===== src/rtl/apb_master_bridge_if.sv =====
// Request/response channels plus the APB4 bus of apb_master_bridge, bundled as one interface.
interface apb_master_bridge_if #(
  parameter int ADDR_WIDTH = 10,
  parameter int DATA_WIDTH = 32
);
  logic                      req_valid;
  logic                      req_ready;
  logic [ADDR_WIDTH-1:0]     req_addr;
  logic                      req_write;
  logic [DATA_WIDTH-1:0]     req_wdata;
  logic [DATA_WIDTH/8-1:0]   req_strb;
  logic                      rsp_valid;
  logic                      rsp_ready;
  logic [DATA_WIDTH-1:0]     rsp_rdata;
  logic                      rsp_slverr;
  logic                      rsp_timeout;
  logic                      psel;
  logic                      penable;
  logic                      pwrite;
  logic [ADDR_WIDTH-1:0]     paddr;
  logic [DATA_WIDTH-1:0]     pwdata;
  logic [DATA_WIDTH/8-1:0]   pstrb;
  logic                      pready;
  logic                      pslverr;
  logic [DATA_WIDTH-1:0]     prdata;

  modport master (
    input  req_valid, req_addr, req_write, req_wdata, req_strb, rsp_ready,
           pready, pslverr, prdata,
    output req_ready, rsp_valid, rsp_rdata, rsp_slverr, rsp_timeout,
           psel, penable, pwrite, paddr, pwdata, pstrb
  );

  modport slave (
    output req_valid, req_addr, req_write, req_wdata, req_strb, rsp_ready,
           pready, pslverr, prdata,
    input  req_ready, rsp_valid, rsp_rdata, rsp_slverr, rsp_timeout,
           psel, penable, pwrite, paddr, pwdata, pstrb
  );
endinterface


===== src/rtl/apb_master_bridge.sv =====
// APB4 requester: one valid/ready request becomes one APB transfer, whose result is
// returned on a valid/ready response channel. Wait states are bounded by TIMEOUT.
module apb_master_bridge #(
  parameter int ADDR_WIDTH = 10,
  parameter int DATA_WIDTH = 32,
  parameter int TIMEOUT    = 16
) (
  input logic               pclk,
  input logic               preset,
  apb_master_bridge_if.master bus
);
  localparam int STRB_W = DATA_WIDTH / 8;
  localparam int CNT_W  = (TIMEOUT > 0) ? $clog2(TIMEOUT + 1) : 1;

  typedef enum logic [1:0] {
    IDLE   = 2'd0,
    SETUP  = 2'd1,
    ACCESS = 2'd2,
    RESP   = 2'd3
  } state_e;

  state_e                state_q, state_d;
  logic [CNT_W-1:0]      cnt_q, cnt_d;
  logic                  req_ready_q, req_ready_d;
  logic                  psel_q, psel_d;
  logic                  penable_q, penable_d;
  logic                  pwrite_q, pwrite_d;
  logic [ADDR_WIDTH-1:0] paddr_q, paddr_d;
  logic [DATA_WIDTH-1:0] pwdata_q, pwdata_d;
  logic [STRB_W-1:0]     pstrb_q, pstrb_d;
  logic                  rsp_valid_q, rsp_valid_d;
  logic [DATA_WIDTH-1:0] rsp_rdata_q, rsp_rdata_d;
  logic                  rsp_slverr_q, rsp_slverr_d;
  logic                  rsp_timeout_q, rsp_timeout_d;
  logic                  req_fire_s;
  logic                  timeout_s;

  assign bus.req_ready   = req_ready_q & ~preset;
  assign bus.psel        = psel_q;
  assign bus.penable     = penable_q;
  assign bus.pwrite      = pwrite_q;
  assign bus.paddr       = paddr_q;
  assign bus.pwdata      = pwdata_q;
  assign bus.pstrb       = pstrb_q;
  assign bus.rsp_valid   = rsp_valid_q;
  assign bus.rsp_rdata   = rsp_rdata_q;
  assign bus.rsp_slverr  = rsp_slverr_q;
  assign bus.rsp_timeout = rsp_timeout_q;

  assign req_fire_s = bus.req_valid & bus.req_ready;
  // The limit only fires on a stalled cycle, so pready=1 on the last allowed cycle still completes.
  assign timeout_s  = (TIMEOUT > 0) && !bus.pready && (int'(cnt_q) == TIMEOUT - 1);

  // State and registered-output update.
  always_ff @(posedge pclk) begin
    if (preset) begin
      state_q       <= IDLE;
      cnt_q         <= '0;
      req_ready_q   <= 1'b0;
      psel_q        <= 1'b0;
      penable_q     <= 1'b0;
      pwrite_q      <= 1'b0;
      paddr_q       <= '0;
      pwdata_q      <= '0;
      pstrb_q       <= '0;
      rsp_valid_q   <= 1'b0;
      rsp_rdata_q   <= '0;
      rsp_slverr_q  <= 1'b0;
      rsp_timeout_q <= 1'b0;
    end else begin
      state_q       <= state_d;
      cnt_q         <= cnt_d;
      req_ready_q   <= req_ready_d;
      psel_q        <= psel_d;
      penable_q     <= penable_d;
      pwrite_q      <= pwrite_d;
      paddr_q       <= paddr_d;
      pwdata_q      <= pwdata_d;
      pstrb_q       <= pstrb_d;
      rsp_valid_q   <= rsp_valid_d;
      rsp_rdata_q   <= rsp_rdata_d;
      rsp_slverr_q  <= rsp_slverr_d;
      rsp_timeout_q <= rsp_timeout_d;
    end
  end

  // Next-state selection.
  always_comb begin
    state_d = state_q;
    case (state_q)
      IDLE: begin
        if (req_fire_s) state_d = SETUP;
        else            state_d = IDLE;
      end
      SETUP:  state_d = ACCESS;
      ACCESS: begin
        if (bus.pready || timeout_s) state_d = RESP;
        else                         state_d = ACCESS;
      end
      RESP: begin
        if (bus.rsp_ready) state_d = IDLE;
        else               state_d = RESP;
      end
      default: state_d = IDLE;
    endcase
  end

  // Output values for the next cycle, derived from the state being entered.
  always_comb begin
    req_ready_d   = (state_d == IDLE);
    psel_d        = (state_d == SETUP) || (state_d == ACCESS);
    penable_d     = (state_d == ACCESS);
    rsp_valid_d   = (state_d == RESP);
    pwrite_d      = pwrite_q;
    paddr_d       = paddr_q;
    pwdata_d      = pwdata_q;
    pstrb_d       = pstrb_q;
    rsp_rdata_d   = rsp_rdata_q;
    rsp_slverr_d  = rsp_slverr_q;
    rsp_timeout_d = rsp_timeout_q;
    cnt_d         = '0;
    if (req_fire_s) begin
      pwrite_d = bus.req_write;
      paddr_d  = bus.req_addr;
      pwdata_d = bus.req_wdata;
      pstrb_d  = bus.req_write ? bus.req_strb : '0;
    end else begin
      pwrite_d = pwrite_q;
    end
    if (state_q == ACCESS) begin
      if (bus.pready) begin
        rsp_rdata_d   = pwrite_q ? '0 : bus.prdata;
        rsp_slverr_d  = bus.pslverr;
        rsp_timeout_d = 1'b0;
      end else if (timeout_s) begin
        rsp_rdata_d   = '0;
        rsp_slverr_d  = 1'b1;
        rsp_timeout_d = 1'b1;
      end else begin
        cnt_d = cnt_q + 1'b1;
      end
    end else begin
      cnt_d = '0;
    end
  end
endmodule


===== src/flat_wrapper.sv =====
// flat-port wrapper written by rule: the top's interface ports become plain ports
module apb_master_bridge_flat 
#(
  parameter int ADDR_WIDTH = 10,
  parameter int DATA_WIDTH = 32,
  parameter int TIMEOUT    = 16
)
  (pclk, preset, bus_req_valid, bus_req_addr, bus_req_write, bus_req_wdata, bus_req_strb, bus_rsp_ready, bus_pready, bus_pslverr, bus_prdata, bus_req_ready, bus_rsp_valid, bus_rsp_rdata, bus_rsp_slverr, bus_rsp_timeout, bus_psel, bus_penable, bus_pwrite, bus_paddr, bus_pwdata, bus_pstrb);
  apb_master_bridge_if #(.ADDR_WIDTH(ADDR_WIDTH), .DATA_WIDTH(DATA_WIDTH)) bus_i ();
  input logic pclk;
  input logic preset;
  input wire logic [$bits(bus_i.req_valid)-1:0] bus_req_valid;
  input wire logic [$bits(bus_i.req_addr)-1:0] bus_req_addr;
  input wire logic [$bits(bus_i.req_write)-1:0] bus_req_write;
  input wire logic [$bits(bus_i.req_wdata)-1:0] bus_req_wdata;
  input wire logic [$bits(bus_i.req_strb)-1:0] bus_req_strb;
  input wire logic [$bits(bus_i.rsp_ready)-1:0] bus_rsp_ready;
  input wire logic [$bits(bus_i.pready)-1:0] bus_pready;
  input wire logic [$bits(bus_i.pslverr)-1:0] bus_pslverr;
  input wire logic [$bits(bus_i.prdata)-1:0] bus_prdata;
  output wire logic [$bits(bus_i.req_ready)-1:0] bus_req_ready;
  output wire logic [$bits(bus_i.rsp_valid)-1:0] bus_rsp_valid;
  output wire logic [$bits(bus_i.rsp_rdata)-1:0] bus_rsp_rdata;
  output wire logic [$bits(bus_i.rsp_slverr)-1:0] bus_rsp_slverr;
  output wire logic [$bits(bus_i.rsp_timeout)-1:0] bus_rsp_timeout;
  output wire logic [$bits(bus_i.psel)-1:0] bus_psel;
  output wire logic [$bits(bus_i.penable)-1:0] bus_penable;
  output wire logic [$bits(bus_i.pwrite)-1:0] bus_pwrite;
  output wire logic [$bits(bus_i.paddr)-1:0] bus_paddr;
  output wire logic [$bits(bus_i.pwdata)-1:0] bus_pwdata;
  output wire logic [$bits(bus_i.pstrb)-1:0] bus_pstrb;
  assign bus_i.req_valid = bus_req_valid;
  assign bus_i.req_addr = bus_req_addr;
  assign bus_i.req_write = bus_req_write;
  assign bus_i.req_wdata = bus_req_wdata;
  assign bus_i.req_strb = bus_req_strb;
  assign bus_i.rsp_ready = bus_rsp_ready;
  assign bus_i.pready = bus_pready;
  assign bus_i.pslverr = bus_pslverr;
  assign bus_i.prdata = bus_prdata;
  assign bus_req_ready = bus_i.req_ready;
  assign bus_rsp_valid = bus_i.rsp_valid;
  assign bus_rsp_rdata = bus_i.rsp_rdata;
  assign bus_rsp_slverr = bus_i.rsp_slverr;
  assign bus_rsp_timeout = bus_i.rsp_timeout;
  assign bus_psel = bus_i.psel;
  assign bus_penable = bus_i.penable;
  assign bus_pwrite = bus_i.pwrite;
  assign bus_paddr = bus_i.paddr;
  assign bus_pwdata = bus_i.pwdata;
  assign bus_pstrb = bus_i.pstrb;
  apb_master_bridge #(.ADDR_WIDTH(ADDR_WIDTH), .DATA_WIDTH(DATA_WIDTH), .TIMEOUT(TIMEOUT)) u_core (.pclk(pclk), .preset(preset), .bus(bus_i));
endmodule

===== config.mk =====
export PLATFORM = ihp-sg13g2
export DESIGN_NAME = apb_master_bridge_flat
export DESIGN_NICKNAME = d
export VERILOG_FILES = /design/src/rtl/apb_master_bridge_if.sv /design/src/rtl/apb_master_bridge.sv /design/src/flat_wrapper.sv
export SDC_FILE = /design/constraint.sdc
export NUM_CORES = 1
export LEC_CHECK = 0
export BUFFER_PORTS_ARGS = -buffer_cell sg13g2_buf_2
export CAP_MARGIN = 20
export CORE_MARGIN = 24
export CORE_UTILIZATION = 53
export DETAILED_ROUTE_END_ITERATION = 10
export GPL_TIMING_DRIVEN = 0
export HOLD_SLACK_MARGIN = 0.1
export PLACE_DENSITY = 0.91
export SLEW_MARGIN = 20
export SYNTH_ARGS = -nofsm -noshare
export SYNTH_HDL_FRONTEND = slang
export SYNTH_SLANG_ARGS = --single-unit

===== constraint.sdc =====
create_clock -name pclk -period 1.8 [get_ports pclk]
set_input_delay 0.18 -clock pclk [delete_from_list [all_inputs] [get_ports pclk]]
set_output_delay 0.18 -clock pclk [all_outputs]
set_load 0.005 [all_outputs]

==> results.sh <==
export IMPL_rsz0062_at_grt="no"
export IMPL_dp_hpwl_um=14900
export IMPL_min_period_over_period_pct=89.5
export IMPL_p_leak_nw=199
export IMPL_failed_checks="fanout limit"
export IMPL_clkTransAtPathRegs_ns=0.04
export IMPL_cts_buffers=17
export IMPL_cp_max_fo=8
export IMPL_core_um2=12600
export IMPL_yosys_warnings=1
export IMPL_worstSkewPairLatency_ns=0.34
export IMPL_setup_viol=0
export IMPL_ctsLongestPathBuffers=2
export IMPL_die_h_um=163
export IMPL_r2r_end="u_core.bus.rsp_rdata[27]$_SDFFE_PP0P_"
export IMPL_cap_violations=0
export IMPL_ff2ff_path_depth=8
export IMPL_worstSetupPathType="flip-flop to flip-flop"
export IMPL_grt_pass1_wl_um=34700
export IMPL_ios=170
export IMPL_gp_congestion=0.600
export IMPL_finalWorstSetupSlack_ns=0.190
export IMPL_syn_cell_area_um2=7050
export IMPL_overflow=0
export IMPL_worstPathCellList="buf_8, buf_1, nand2b_2, nor4_2, buf_8, buf_1, and2_1, a21o_1"
export IMPL_cp_start_kind="flip-flop"
export IMPL_rows=29
export IMPL_post_route_min_period_ns=1.61
export IMPL_ys_types=26
export IMPL_drv_fanout=1
export IMPL_required_ns=2.01
export IMPL_worst_path_max_delay_cell="nor4_2"
export IMPL_hold_path_class="input port to flip-flop"
export IMPL_regToRegSetupSlack_ns=0.19
export IMPL_fmax_mhz=621
export IMPL_synth_seq_cells=92
export IMPL_ant_nets=0
export IMPL_drive_above_1_share_pct=26.0
export IMPL_grt_start_max_net_pins=17
export IMPL_start_util_pct=55.8
export IMPL_via_per_inst=5.59
export IMPL_max_slew_margin_pct=84.7
export IMPL_insertedDiodeCount=0
export IMPL_postSynthCellCount=373
export IMPL_drtPass1Iterations=4
export IMPL_cts_resized=0
export IMPL_arrival_ns=1.82
export IMPL_grt_pass1_vias=4234
export IMPL_endpoint_kind="flip-flop"
export IMPL_slowest_delay_ns=0.32
export IMPL_r2r_start="u_core.state_q[0]$_SDFF_PP0_"
export IMPL_irDropWorstVdd_uv=6020
export IMPL_fin_hold_ws_ns=0.123
export IMPL_yosysSeqAreaShare_pct=63.9
export IMPL_grt_use_total_pct=12.2
export IMPL_min_to="u_core.state_q[0]$_SDFF_PP0_"
export IMPL_grt_antenna_before_repair=0
export IMPL_hold_start="preset"
export IMPL_fin_skew_ns=0.00434
export IMPL_cts_tree="built"
export IMPL_cts_root_buf="buf_4"
export IMPL_syn_avg_cell_area_um2=18.9
export IMPL_routed_wl_um=23800
export IMPL_worst_slew_pin_slew_ns=0.382
export IMPL_cts_sinks=92
export IMPL_area_delta_synth_final_pct=59.5
export IMPL_place_worst_setup_slack_ns=0.268
export IMPL_nNetsFinal=847
export IMPL_hold_viol_final=0
export IMPL_ctsHoldBuffers=87
export IMPL_wl_per_cell_um=31.1
export IMPL_num_fill_cells=358
export IMPL_die_area_um2=26700
export IMPL_worst_hold_path_num_cells=3
export IMPL_tap_cells=0
export IMPL_htree_levels=4
export IMPL_finalSetupTns_ns=0
export IMPL_finalMaxSlewViolations=0
export IMPL_status="finished, violations left"
export IMPL_crit_path_start="u_core.state_q[0]$_SDFF_PP0_"
export IMPL_drt_iter0_drc=395
export IMPL_die_w_um=163
export IMPL_port_buffers=169
export IMPL_cts_setup_buffers=0
export IMPL_power_density_nw_per_um2=407
export IMPL_power_mw=4.58
export IMPL_drc_errors=0
export IMPL_routed_via_count=4267
## worst max path at each step
stage	end	slack, ns	cells after the start
floorplan	u_core.bus.rsp_rdata[10]$_SDFFE_PP0P_	0.75	6
global placement	u_core.bus.rsp_rdata[9]$_SDFFE_PP0P_	0.63	5
detailed placement	u_core.bus.rsp_rdata[14]$_SDFFE_PP0P_	0.27	8
CTS	u_core.bus.rsp_rdata[14]$_SDFFE_PP0P_	0.26	8
global route	u_core.bus.rsp_rdata[27]$_SDFFE_PP0P_	0.10	8
finish	u_core.bus.rsp_rdata[27]$_SDFFE_PP0P_	0.19	8
## cell type report
type                    count  area [µm²]  area share, %
repair buffers            279        3120           27.7
clock buffers              17         392           3.48
tie cells                  92         668           5.94
inverters                   2        10.9         0.0968
multi-input cells         254        2280           20.3
flip-flops and latches     92        4510           40.1
clock inverters             4        21.8          0.194
plain buffers              24         245           2.18
## per-layer routing
metal   vias up  routed length (µm)  global-route usage, %
Metal5        -                  11                      0
Metal4        2                1520                  0.819
Metal3      217                9140                   15.7
Metal2     2056               13100                   34.5
Metal1     1992                   -                      -
## power by group
part           internal [mW]  switching (mW)  total [mW]
registers               2.87          0.0333        2.90
clock network          0.677           0.530        1.21
logic                  0.247           0.219       0.466
## cell usage after synthesis
cell / instances / area, µm²
inv_1: 2 / 10.9
nor2_1: 11 / 79.8
dfrbpq_1: 92 / 4510
nand3_1: 6 / 54.4
or2_2: 2 / 21.8
nand2_1: 95 / 689
tiehi: 1 / 7.26
a21o_1: 32 / 406
nand4_1: 1 / 10.9
buf_8: 4 / 94.3
buf_2: 3 / 27.2
nand2b_1: 1 / 9.07
a21oi_1: 52 / 472
o21ai_1: 6 / 54.4
buf_1: 17 / 123
nor3_1: 4 / 36.3
or3_2: 1 / 14.5
nor4_2: 1 / 21.8
a21oi_2: 1 / 14.5
and2_1: 34 / 308
nor2b_1: 1 / 9.07
or2_1: 1 / 9.07
nand2b_2: 1 / 14.5
xor2_1: 2 / 29.0
nand3b_1: 1 / 12.7
xnor2_1: 1 / 14.5
## cells in the final DEF, fill, tap and decap left out, types with 11 or more instances in the layout
cell type	n
buf_2	172
nand2_1	95
dfrbpq_1	92
tiehi	92
dlygate4sd3_1	87
a21oi_1	52
buf_1	40
and2_1	34
a21o_1	32
buf_8	20
nor2_1	11
## state kept, by name, indices dropped and copies added (netlist names)
| signal | flops |
|---|---|
| u_core.bus.rsp_timeout | 1 |
| u_core.bus.rsp_rdata | 32 |
| u_core.state_q | 2 |
| u_core.bus.pwdata | 32 |
| u_core.bus.paddr | 10 |
| u_core.bus.rsp_slverr | 1 |
| u_core.bus.pwrite | 1 |
| u_core.bus.penable | 1 |
| u_core.bus.rsp_valid | 1 |
| u_core.cnt_q | 5 |
| u_core.bus.psel | 1 |
| u_core.req_ready_q | 1 |
| u_core.bus.pstrb | 4 |
## cell families after synthesis
kind of cell,share of synthesized area [%]
other cells,0.103
flops,63.9
simple gates,18.3
xor+xnor,0.617
buf+inv,3.63
compound gates,13.4
## stage by stage
stage	area, µm²	cells	util, %
floorplan	7710	464	-
global placement	9250	633	73.2
detailed placement	9410	656	74.5
CTS	11200	764	89.1
global route	11200	764	89.1
finish	11200	764	89.1
## critical path, delay by kind of cell, from the launching register on
kind	cells	cell delay (ns)
compound gates	1	0.10
buf+inv	4	0.55
flops	1	0.19
simple gates	3	0.64
Power figures use the tool's default switching activity.
